## config.mk

```make
export PLATFORM = ihp-sg13g2
export DESIGN_NAME = uart_tx_mmio
export DESIGN_NICKNAME = d
export VERILOG_FILES = /design/src/rtl/uart_pkg.sv /design/src/rtl/sync_fifo.sv /design/src/rtl/uart_tx_mmio.sv
export SDC_FILE = /design/constraint.sdc
export NUM_CORES = 1
export LEC_CHECK = 0
export BUFFER_PORTS_ARGS = -buffer_cell sg13g2_buf_2
export CAP_MARGIN = 20
export CORE_ASPECT_RATIO = 0.8
export CORE_MARGIN = 18
export CORE_UTILIZATION = 33
export CTS_CLUSTER_SIZE = 6
export DETAILED_ROUTE_END_ITERATION = 10
export SYNTH_ARGS = -nofsm -noshare
export SYNTH_HDL_FRONTEND = slang
export SYNTH_SLANG_ARGS = --single-unit
```

## constraint.sdc

```tcl
create_clock -name clk -period 1.25 [get_ports clk]
set_input_delay 0 -clock clk [delete_from_list [all_inputs] [get_ports clk]]
set_output_delay 0 -clock clk [all_outputs]
set_load 0.03 [all_outputs]
```

## src/rtl/uart_pkg.sv

```systemverilog
// uart_pkg: shared FSM state type, register offsets and STATUS bit positions
package uart_pkg;
  typedef enum logic [1:0] {IDLE, START, DATA, STOP} tx_state_t;
  localparam logic [31:0] OFF_TXDATA = 32'h0;
  localparam logic [31:0] OFF_STATUS = 32'h4;
  localparam int ST_EMPTY = 0;
  localparam int ST_FULL = 1;
  localparam int ST_BUSY = 2;
  localparam int ST_OVF = 3;
endpackage

```

## src/rtl/sync_fifo.sv

```systemverilog
// sync_fifo: single-clock FIFO with occupancy count; push when full and pop when empty are ignored
module sync_fifo #(
  parameter int WIDTH = 8,
  parameter int DEPTH = 16
) (
  input  logic                     clk,
  input  logic                     rst,
  input  logic                     push,
  input  logic [WIDTH-1:0]         din,
  input  logic                     pop,
  output logic [WIDTH-1:0]         dout,
  output logic                     full,
  output logic                     empty,
  output logic [$clog2(DEPTH):0]   count
);
  localparam int AW = $clog2(DEPTH);
  localparam int CW = AW + 1;
  logic [WIDTH-1:0] mem [DEPTH];
  logic [AW-1:0] wr_ptr, rd_ptr;
  logic do_push, do_pop;
  assign full = count == CW'(DEPTH);
  assign empty = count == '0;
  assign do_push = push && !full;
  assign do_pop = pop && !empty;
  assign dout = mem[rd_ptr];
  always_ff @(posedge clk)
    if (do_push) mem[wr_ptr] <= din;
  always_ff @(posedge clk) begin
    if (rst) begin
      wr_ptr <= '0;
      rd_ptr <= '0;
      count <= '0;
    end else begin
      wr_ptr <= do_push ? wr_ptr + 1'b1 : wr_ptr;
      rd_ptr <= do_pop ? rd_ptr + 1'b1 : rd_ptr;
      count <= count + CW'(do_push) - CW'(do_pop);
    end
  end
endmodule

```

## src/rtl/uart_tx_mmio.sv

```systemverilog
// uart_tx_mmio: memory-mapped 8N1 UART transmitter with byte FIFO and pollable status
module uart_tx_mmio
  import uart_pkg::*;
#(
  parameter logic [31:0] BASE_ADDR = 32'h2000_0000,
  parameter int CLKS_PER_BIT = 868,
  parameter int FIFO_DEPTH = 16
) (
  input  logic        clk,
  input  logic        rst,
  input  logic        mem_read,
  input  logic        mem_write,
  input  logic [31:0] addr,
  input  logic [31:0] wdata,
  output logic [31:0] rdata,
  output logic        tx,
  output logic        busy
);
  localparam int BW = $clog2(CLKS_PER_BIT);
  localparam int CW = $clog2(FIFO_DEPTH) + 1;
  tx_state_t state_q, state_d;
  logic [BW-1:0] baud_q, baud_d;
  logic [2:0] bit_q, bit_d;
  logic [7:0] shift_q, shift_d, fifo_dout;
  logic [CW-1:0] fifo_count;
  logic [31:0] status;
  logic tx_d, pop, fifo_full, fifo_empty, overflow, baud_done;
  logic hit_data, hit_stat, push, ovf_set, ovf_clr, unused;
  assign hit_data = addr == BASE_ADDR + OFF_TXDATA;
  assign hit_stat = addr == BASE_ADDR + OFF_STATUS;
  assign push = mem_write && hit_data;
  assign ovf_set = push && fifo_count == CW'(FIFO_DEPTH);
  assign ovf_clr = mem_write && hit_stat && wdata[3];
  assign busy = state_q != IDLE || !fifo_empty;
  assign baud_done = baud_q == BW'(CLKS_PER_BIT - 1);
  assign unused = ^wdata[31:8];
  always_comb begin
    status = '0;
    status[ST_EMPTY] = fifo_empty;
    status[ST_FULL] = fifo_full;
    status[ST_BUSY] = busy;
    status[ST_OVF] = overflow;
  end
  sync_fifo #(.WIDTH(8), .DEPTH(FIFO_DEPTH)) u_fifo (
    .clk(clk),
    .rst(rst),
    .push(push),
    .din(wdata[7:0]),
    .pop(pop),
    .dout(fifo_dout),
    .full(fifo_full),
    .empty(fifo_empty),
    .count(fifo_count)
  );
  always_ff @(posedge clk) begin
    if (rst) begin
      overflow <= 1'b0;
      rdata <= '0;
    end else begin
      overflow <= ovf_set || (overflow && !ovf_clr);
      rdata <= (mem_read && hit_stat) ? status : (mem_read && hit_data) ? '0 : rdata;
    end
  end
  always_ff @(posedge clk) begin
    if (rst) begin
      state_q <= IDLE;
      baud_q <= '0;
      bit_q <= '0;
      shift_q <= '0;
      tx <= 1'b1;
    end else begin
      state_q <= state_d;
      baud_q <= baud_d;
      bit_q <= bit_d;
      shift_q <= shift_d;
      tx <= tx_d;
    end
  end
  always_comb begin
    state_d = state_q;
    baud_d = baud_done ? '0 : baud_q + 1'b1;
    bit_d = bit_q;
    shift_d = shift_q;
    tx_d = tx;
    pop = 1'b0;
    case (state_q)
      IDLE: begin
        baud_d = '0;
        if (!fifo_empty) begin
          pop = 1'b1;
          shift_d = fifo_dout;
          tx_d = 1'b0;
          state_d = START;
        end
      end
      START: if (baud_done) begin
        tx_d = shift_q[0];
        bit_d = '0;
        state_d = DATA;
      end
      DATA: if (baud_done) begin
        if (bit_q == 3'd7) begin
          tx_d = 1'b1;
          state_d = STOP;
        end else begin
          shift_d = shift_q >> 1;
          tx_d = shift_q[1];
          bit_d = bit_q + 1'b1;
        end
      end
      default: if (baud_done) begin
        if (!fifo_empty) begin
          pop = 1'b1;
          shift_d = fifo_dout;
          tx_d = 1'b0;
          state_d = START;
        end else state_d = IDLE;
      end
    endcase
  end
endmodule

```

==> flow_metrics.py, run 1 <==
metrics = {
    "routing": {
        "drcViolationCount": 0,
        "final_antenna_net_count": 0,
        "viasPerCell": 5.39,
        "post_drt_wl_per_cell_um": 26.6,
        "dr_total_vias": 5772,
        "wirelength_um": 28400,
        "drt_pass1_iterations": 4,
        "drt_iter0_drc": 194,
    },
    "floorplan": {
        "dieArea_sq_mm": 0.0646,
        "die_h_um": 231,
        "core_region_area_sq_mm": 0.0469,
        "num_tap_cells": 0,
        "die_w_um": 280,
        "num_rows": 51,
        "start_util_pct": 33.4,
        "io-pin-count": 102,
    },
    "yosys": {
        "synth_warnings": 1,
        "synth_cells": 684,
        "synth.distinct_cells": 35,
        "synthesis.area_sq_mm": 0.0157,
        "synth_seq_area_share_pct": 54.4,
        "syn_area_per_cell_sq_um": 22.9,
        "ys_ff_latch": 174,
    },
    "worst_setup_path": {
        "r2r_start": "baud_q[5]",
        "reg2reg_slack_ps": -140,
        "path_buf_inv": 3,
        "cp.required_ps": 1500,
        "cp_slowest_cell": "dfrbpq_2",
        "crit_type": "reg -> reg",
        "cp_top_family": "simple AND/OR/NAND/NOR gates",
        "worstRegToRegCells": 10,
        "worstPathArrival_ps": 1640,
        "timing.rr.end": "u_fifo.count[2]",
        "slowest_delay_ps": 190,
        "startpoint": "baud_q[5]",
        "cp_max_fo": 5,
        "worstPathCellList": "and4_1, buf_2, nand4_1, nor3_2, o21ai_1, buf_2, buf_2, nand2b_1, mux2_1, nand2_1",
        "path_common_cell": "buf_2",
        "end_kind": "flip-flop",
        "start_kind": "flip-flop",
    },
    "global_route": {
        "grt_overflow_total": 0,
        "grt_usage_pct": 5.79,
        "antenna_found_initial": 0,
        "grt_pass1_vias": 6282,
        "grt_max_degree": 17,
        "grt_pass1_wl_um": 43400,
    },
    "sta": {
        "fmax_mhz": 720,
        "setup_viol": 124,
        "worst_slack_ps": -139,
        "maxSlewHeadroom_pct": 91.8,
        "slew_violations": 0,
        "fin_crit_ps": 1390,
        "drv_fanout": 1,
        "hold_viol_final": 0,
        "finClkSkew_ps": 4.96,
        "tightest_slew_ps": 205,
        "rsz0062_at_grt": "yes",
        "min_period_over_period_pct": 111,
    },
    "final_layout": {
        "final_cell_mix": "tiehi, dfrbpq_1, mux2_1",
        "area_growth_pct": 31.1,
        "drive_gt1_share_pct": 20.3,
        "layout_commonest_cell": "tiehi",
        "layout.cells.non_filler": 1070,
        "nets": 1126,
        "antenna_cells": 0,
    },
    "placed_design": {
        "preCtsSetupSlack_ps": -268,
        "hpwl_um": 20600,
        "dp_cells": 970,
        "place_congestion": 0.507,
        "io_buffers": 49,
    },
    "status": {
        "status": "complete, but fails checks",
        "violations": "max-fanout violations, negative setup slack",
    },
    "clocking": {
        "path_clk_slew_ps": 30,
        "cts_buffers": 49,
        "clk_latency_ps": 370,
        "cts-root-buf": "buf_8",
        "ctsHtreeMaxLevel": 5,
        "cts_tree": "built",
        "cts.path.max_buffers": 3,
        "cts.sinks": 174,
    },
    "pwr": {
        "power_leakage_nw": 1790,
        "p_per_area_mw_per_mm2": 767,
        "ir_drop_v": 0.00906,
    },
    "worst_hold_path": {
        "hold_path_class": "in -> reg",
        "min-delay-start": "addr[1]",
        "holdPathEnd": "u_fifo.wr_ptr[0]",
        "holdPathStages": 6,
    },
    "job": {
        "cap_violations": 0,
    },
}
cells in the mapped netlist (all sizes together):
| library cell | count | area (sq um) |
|---|---|---|
| a21o | 2 | 25.4 |
| a21oi | 20 | 181 |
| a221oi | 7 | 102 |
| a22oi | 6 | 65.1 |
| and2 | 6 | 54.4 |
| and3 | 4 | 50.8 |
| and4 | 5 | 72.6 |
| buf | 90 | 856 |
| dfrbpq | 174 | 8520 |
| inv | 20 | 111 |
| mux2 | 135 | 2450 |
| mux4 | 39 | 1490 |
| nand2 | 34 | 247 |
| nand2b | 6 | 54.4 |
| nand3 | 17 | 154 |
| nand3b | 1 | 12.7 |
| nand4 | 6 | 65.3 |
| nor2 | 44 | 348 |
| nor2b | 5 | 45.4 |
| nor3 | 8 | 87.1 |
| nor4 | 19 | 250 |
| o21ai | 9 | 81.6 |
| or2 | 3 | 27.2 |
| or3 | 1 | 12.7 |
| tiehi | 1 | 7.26 |
| tielo | 1 | 7.26 |
| xnor2 | 12 | 174 |
| xor2 | 9 | 131 |
through the flow:
step                      cell area (sq um)  power, mW  utilization [%]  hold WS, ps  setup TNS, ps
after CTS                             20100       15.6             42.9         61.1          -1480
final                                 20600       15.8             43.8         69.0          -8450
after floorplan                       17200       9.22                -          114          -1290
after global placement                18100       9.71             38.7          216         -22730
after global routing                  20600       16.3             43.8         67.1         -23310
after detailed placement              18100       9.73             38.7          217         -25190
per-layer routing:
metal   global-route usage (%)  part of all wire (%)  routed length [um]  vias to the layer above
Metal4                  0.0394                  0.98                 278                        0
Metal1                       -                     -                   -                     3147
Metal2                    13.2                    52               14900                     2580
Metal3                    10.2                    47               13200                       45
Metal5                       0                     0                   0                        -
worst register-to-register path, stage delays in order (launching register included):
cell and delay [ps]:
dfrbpq_2 190, and4_1 170, buf_2 90, nand4_1 130
nor3_2 120, o21ai_1 110, buf_2 130, buf_2 80
nand2b_1 90, mux2_1 130, nand2_1 40
final cells by class:
| type | count | area (sq um) |
|---|---|---|
| fillers | 2689 | 26300 |
| tie cells | 202 | 1470 |
| multi-input cells | 398 | 6380 |
| repair buffers | 213 | 2490 |
| clock buffers | 49 | 1500 |
| clock inverters | 14 | 76.2 |
| flip-flops and latches | 174 | 8530 |
| inverters | 20 | 112 |
logic make-up after synthesis:
| family | count (synthesis) | share of synthesized area, % |
|---|---|---|
| multiplexers | 174 | 25.1 |
| AND/OR/NAND/NOR | 159 | 9.45 |
| other | 2 | 0.0926 |
| AO/OA/AOI/OAI | 44 | 2.90 |
| XOR/XNOR | 21 | 1.94 |
| buffers and inverters | 110 | 6.17 |
| flip-flops | 174 | 54.4 |
worst max path at each step:
stage	depth (start not counted)	to
global placement	9	u_fifo.mem[13][0]
global route	10	u_fifo.count[2]
CTS	10	u_fifo.count[2]
detailed placement	11	u_fifo.mem[11][2]
finish	10	u_fifo.count[2]
floorplan	9	u_fifo.count[3]
power by group:
group	internal, mW	switching [mW]
logic	1.23	1.00
registers	7.80	0.0834
clock network	3.83	1.83
timing repair:
action,CTS,global route
hold buffers,15,0
endpoints found under the hold margin,68,0
setup endpoints to repair,109,169
gates resized for setup,23,52
pin swaps,20,26
setup buffers,9,16
state kept, by name (all words and copies together), names as in the netlist, named ones only:
name and count:
u_fifo.wr_ptr 4, state_q 2, u_fifo.mem 128, u_fifo.count 5, u_fifo.rd_ptr 4, baud_q 10, shift_q 8, bit_q 3
rdata 4, overflow 1, tx 1
No activity file was read; power rests on OpenSTA's default activity.
==> run 2: changes to the inputs <==
--- a/config.mk
+++ b/config.mk
@@ -7,11 +7,15 @@
 export LEC_CHECK = 0
 export BUFFER_PORTS_ARGS = -buffer_cell sg13g2_buf_2
 export CAP_MARGIN = 20
+export CELL_PAD_IN_SITES_DETAIL_PLACEMENT = 1
+export CELL_PAD_IN_SITES_GLOBAL_PLACEMENT = 2
 export CORE_ASPECT_RATIO = 0.8
 export CORE_MARGIN = 18
 export CORE_UTILIZATION = 33
 export CTS_CLUSTER_SIZE = 6
 export DETAILED_ROUTE_END_ITERATION = 10
+export PLACE_DENSITY_LB_ADDON = 0.1
+export REMOVE_ABC_BUFFERS = 1
 export SYNTH_ARGS = -nofsm -noshare
 export SYNTH_HDL_FRONTEND = slang
 export SYNTH_SLANG_ARGS = --single-unit
==> run 2 against run 1 <==
- the flow still finishes with violations (max-fanout violations, negative setup slack)
- critical path depth decreased by 1
- maximum frequency increased by 3.2%
- combinational power decreased by 2%
- critical endpoint is now shift_q[4]
- count of clock-buffer cells in the layout unchanged
- highest routed layer unchanged
- global-route usage increased by 1.0 points
- die area unchanged
==> flow_metrics.py, run 2 (same netlist as run 1, synthesis figures left out) <==
metrics = {
    "pwr": {
        "power_mw": 15.8,
        "ir_drop_v": 0.0182,
        "power_leakage_nw": 1710,
        "p_per_area_mw_per_mm2": 774,
    },
    "status": {
        "violations": "max-fanout violations, negative setup slack",
        "status": "complete, but fails checks",
    },
    "floorplan": {
        "num_tap_cells": 0,
        "dieArea_sq_mm": 0.0646,
        "io-pin-count": 102,
        "core_region_area_sq_mm": 0.0469,
        "start_util_pct": 33.4,
        "num_rows": 51,
        "die_h_um": 231,
        "die_w_um": 280,
    },
    "sta": {
        "maxSlewHeadroom_pct": 90.7,
        "drv_fanout": 1,
        "slew_violations": 0,
        "worst_slack_ps": -95.2,
        "finClkSkew_ps": 6.60,
        "rsz0062_at_grt": "yes",
        "min_period_over_period_pct": 108,
        "hold_viol_final": 0,
        "setup_viol": 132,
        "fmax_mhz": 743,
        "tightest_slew_ps": 232,
        "fin_crit_ps": 1350,
    },
    "placed_design": {
        "hpwl_um": 24500,
        "place_congestion": 0.569,
        "dp_cells": 964,
        "preCtsSetupSlack_ps": -301,
        "io_buffers": 49,
    },
    "routing": {
        "wl_metal3_um": 16200,
        "drt_iter0_drc": 195,
        "wl_metal4_um": 206,
        "wl_metal2_um": 16500,
        "wirelength_um": 32900,
        "post_drt_wl_per_cell_um": 30.9,
        "viasPerCell": 5.51,
        "drcViolationCount": 0,
        "final_antenna_net_count": 0,
        "drt_pass1_iterations": 4,
        "dr_total_vias": 5847,
    },
    "worst_setup_path": {
        "end_kind": "flip-flop",
        "worstPathArrival_ps": 1570,
        "start_kind": "flip-flop",
        "crit_type": "reg -> reg",
        "cp.required_ps": 1480,
        "cp_max_fo": 6,
    },
    "clocking": {
        "clk_latency_ps": 370,
        "cts.path.max_buffers": 3,
        "ctsHtreeMaxLevel": 5,
        "path_clk_slew_ps": 30,
        "cts_tree": "built",
        "cts_buffers": 49,
        "cts.sinks": 174,
        "cts-root-buf": "buf_8",
    },
    "final_layout": {
        "area_growth_pct": 30.3,
        "regArea_sq_mm": 0.00853,
        "layout_commonest_cell": "tiehi",
        "multi_input_area_sq_mm": 0.00637,
        "layout.cells.non_filler": 1062,
        "largest_register_ffs": 128,
        "drive_gt1_share_pct": 19.7,
        "antenna_cells": 0,
        "reg_top3": "u_fifo.mem (128), baud_q (10), shift_q (8)",
        "n_fill_cell": 3020,
        "top_register": "u_fifo.mem",
        "nets": 1118,
        "final_cell_mix": "tiehi, dfrbpq_1, mux2_1",
    },
    "global_route": {
        "grt_usage_pct": 6.79,
        "grt_pass1_wl_um": 50200,
        "grt_max_degree": 17,
        "grt_overflow_total": 0,
        "antenna_found_initial": 0,
        "grt_pass1_vias": 6676,
    },
    "job": {
        "cap_violations": 0,
    },
    "worst_hold_path": {
        "hold_path_class": "in -> reg",
    },
}
==> run 2: cell count changes in the layout (fill, tap and decap cells not counted), sizes merged <==
cell,delta
dlygate4sd3,-2
dlygate4sd2,-1
buf,-5
==> run 2: metrics by stage <==
step	utilization [%]	hold slack, ps	area, sq um	setup TNS [ps]
4_1_cts	43.0	60.1	20200	-2370
2_1_floorplan	-	52.7	16300	-42690
3_3_place_gp	38.5	225	18100	-29400
6_report	43.6	87.3	20400	-4370
3_5_place_dp	38.5	226	18100	-34080
5_1_grt	43.6	89.1	20400	-22020
==> run 2: final timing paths <==
kind	start	endpoint	slack (ps)	depth (start not counted)
setup reg to reg	baud_q[0]	shift_q[4]	-100	9
hold / removal	addr[1]	rdata[0]	90	6
setup / recovery	baud_q[0]	shift_q[4]	-100	9
hold reg to reg	tx	tx	290	2
==> run 2: final cells by class <==
type	count	share of cell area (%)
timing repair buffer	205	11.6
clock inverter	14	0.373
sequential	174	41.7
multi-input combinational	398	31.2
tie	202	7.17
inverter	20	0.550
clock buffer	49	7.36
==> run 2: where the power goes <==
| group | total, mW | internal (mW) | switching, mW |
|---|---|---|---|
| registers | 7.89 | 7.80 | 0.0915 |
| logic | 2.18 | 1.17 | 1.01 |
| clock network | 5.73 | 3.83 | 1.90 |
| total | 15.8 | 12.8 | 3.01 |
==> run 2: what timing repair did <==
action | CTS | global route
pin swaps | 21 | 24
setup buffers | 11 | 17
hold buffers | 12 | 0
endpoints found under the setup margin | 154 | 166
gates resized for setup | 37 | 31
hold endpoints to repair | 76 | 0
==> run 2: critical path: stages, from the launching register on <==
cell and delay, ps:
dfrbpq_1 180, and4_1 200, and4_1 190, buf_2 100
nand2_2 50, o21ai_1 120, inv_2 70, buf_8 90
buf_8 70, a221oi_1 130
==> run 2: per-layer routing <==
metal / GRT usage (%) / part of all wire, % / vias up
Metal2: 15.0 / 50 / 2675
Metal5: 0 / 0 / -
Metal4: 0.0262 / 0.63 / 0
Metal1: - / - / 3134
Metal3: 12.3 / 49 / 38
==> run 3: changes to the inputs <==
--- a/config.mk
+++ b/config.mk
@@ -5,11 +5,11 @@
 export SDC_FILE = /design/constraint.sdc
 export NUM_CORES = 1
 export LEC_CHECK = 0
+export ABC_AREA = 0
 export BUFFER_PORTS_ARGS = -buffer_cell sg13g2_buf_2
 export CAP_MARGIN = 20
 export CELL_PAD_IN_SITES_DETAIL_PLACEMENT = 1
 export CELL_PAD_IN_SITES_GLOBAL_PLACEMENT = 2
-export CORE_ASPECT_RATIO = 0.8
 export CORE_MARGIN = 18
 export CORE_UTILIZATION = 33
 export CTS_CLUSTER_SIZE = 6
==> run 3 against run 2 <==
- the run still ends with max-fanout violations, negative setup slack unresolved
- count of clock-buffer cells in the layout unchanged
- critical path depth shrank 1
- sequential power barely moved
- global-route usage is 0.33 points lower
- utilization fell by 0.32 points
- register-to-register slack about the same
- first-iteration DRC count increased by 12%
- wire length shrank 5.6%
- worst hold slack got worse by 31 ps
- clock skew down 0.88 ps
- sequential share of layout area rose by 0.37 points
- final cell count fell by 1.2%
- largest cell class unchanged
- largest power group unchanged
- highest routed layer unchanged
==> flow_metrics.py, run 3 (same netlist as run 1, synthesis figures left out) <==
metrics = {
    "status": {
        "status": "complete, but fails checks",
        "violations": "max-fanout violations, negative setup slack",
    },
    "sta": {
        "min_period_over_period_pct": 107,
        "fmax_mhz": 749,
        "tightest_slew_ps": 265,
        "setup_viol": 18,
        "rsz0062_at_grt": "yes",
        "drv_fanout": 1,
        "hold_viol_final": 0,
        "finClkSkew_ps": 5.72,
        "fin_crit_ps": 1330,
        "maxSlewHeadroom_pct": 89.4,
        "worst_slack_ps": -84.3,
        "slew_violations": 0,
    },
    "worst_setup_path": {
        "crit_type": "reg -> reg",
        "start_kind": "flip-flop",
        "worstPathArrival_ps": 1590,
        "end_kind": "flip-flop",
        "cp.required_ps": 1500,
        "cp_max_fo": 3,
    },
    "final_layout": {
        "largest_register_ffs": 128,
        "layout_commonest_cell": "tiehi",
        "top_register": "u_fifo.mem",
        "stdcell_area_sq_mm": 0.0203,
        "antenna_cells": 0,
        "nets": 1105,
        "postLayoutCoreUtil_pct": 43.2,
        "area_growth_pct": 29.2,
        "drive_gt1_share_pct": 19.2,
        "reg_top3": "u_fifo.mem (128), baud_q (10), shift_q (8)",
        "final_cell_mix": "tiehi, dfrbpq_1, mux2_1",
        "layout.cells.non_filler": 1049,
    },
    "placed_design": {
        "hpwl_um": 23200,
        "place_congestion": 0.446,
        "io_buffers": 49,
        "placed_area_sq_mm": 0.0181,
        "dp_cells": 956,
    },
    "pwr": {
        "p_per_area_mw_per_mm2": 769,
        "ir_drop_v": 0.0151,
        "power_leakage_nw": 1710,
    },
    "floorplan": {
        "num_tap_cells": 0,
        "io-pin-count": 102,
        "die_w_um": 254,
        "die_h_um": 254,
        "core_region_area_sq_mm": 0.0468,
        "start_util_pct": 33.5,
        "num_rows": 57,
        "dieArea_sq_mm": 0.0645,
    },
    "clocking": {
        "path_clk_slew_ps": 30,
        "ctsHtreeMaxLevel": 5,
        "cts.path.max_buffers": 3,
        "cts.sinks": 174,
        "cts_tree": "built",
        "cts-root-buf": "buf_8",
        "clk_latency_ps": 370,
        "cts_buffers": 49,
    },
    "job": {
        "cap_violations": 0,
    },
    "global_route": {
        "antenna_found_initial": 0,
        "grt_usage_pct": 6.46,
        "grt_max_degree": 17,
        "grt_overflow_total": 0,
        "grt_pass1_wl_um": 48000,
        "grt_pass1_vias": 6560,
    },
    "routing": {
        "final_antenna_net_count": 0,
        "viasPerCell": 5.54,
        "wirelength_um": 31000,
        "drt_pass1_iterations": 4,
        "dr_total_vias": 5809,
        "drt_iter0_drc": 219,
        "post_drt_wl_per_cell_um": 29.6,
        "drcViolationCount": 0,
    },
    "worst_hold_path": {
        "hold_path_class": "in -> reg",
    },
}
[run 3: changes by cell type in the layout (fill, tap and decap cells not counted), moves of 2 or more]
| cell | change |
|---|---|
| nor2_2 | -4 |
| buf_2 | +4 |
| nor2_1 | +4 |
| buf_1 | -14 |
| and2_1 | +2 |
| nand2_1 | +2 |
| buf_8 | -6 |
| and2_2 | -2 |
| dlygate4sd3_1 | +3 |
| nand2_2 | -2 |
[run 3: path summary, 6_finish.rpt]
check        depth (start not counted)  slack (ps)       from               end
min reg2reg                          2         290         tx                tx
max reg2reg                          8         -80  baud_q[5]   u_fifo.count[2]
min                                  6          60  mem_write  u_fifo.wr_ptr[3]
max                                  8         -80  baud_q[5]   u_fifo.count[2]
[run 3: worst max-delay path: stages (launching register included)]
cell and delay [ps]:
dfrbpq_1 180, and4_1 190, and2_2 140, a21o_1 110
nand3_1 180, nand3_1 130, buf_2 110, mux2_1 160
nand2_1 30
[run 3: area by class of cell]
type                    count  area [sq um]
clock buffers              49          1500
fillers                  3047         26600
clock inverters            14          76.2
multi-input cells         398          6350
inverters                  20           112
repair buffers            192          2220
flip-flops and latches    174          8530
tie cells                 202          1470
[run 3: metal layers]
layer / vias to the layer above / GRT usage, % / routed length, um / share of wire, %
Metal5: - / 0 / 0 / 0
Metal4: 0 / 0.0741 / 269 / 0.87
Metal3: 39 / 10.0 / 13200 / 43
Metal2: 2666 / 16.4 / 17500 / 56
Metal1: 3104 / - / - / -
[run 3: power by group]
group,internal (mW),switching (mW)
Sequential,7.80,0.0960
Clock,3.83,1.85
Combinational,1.03,0.962
[run 3: repair_timing]
item | 4_1_cts | 5_1_grt
hold buffers | 15 | 0
setup buffers | 9 | 15
resized for setup | 32 | 23
endpoints found under the hold margin | 50 | 0
pin swaps | 24 | 14
setup endpoints to repair | 161 | 162
[run 3: per-stage QoR]
stage / hold WS (ps) / setup slack [ps] / TNS (ps) / total power, mW
CTS: 19.7 / -84.8 / -4450 / 15.7
detailed placement: 197 / -296 / -36130 / 9.77
global placement: 181 / -263 / -31820 / 9.73
floorplan: 52.7 / -697 / -42690 / 9.05
global route: 81.7 / -156 / -12070 / 16.1
finish: 56.6 / -84.3 / -641 / 15.6
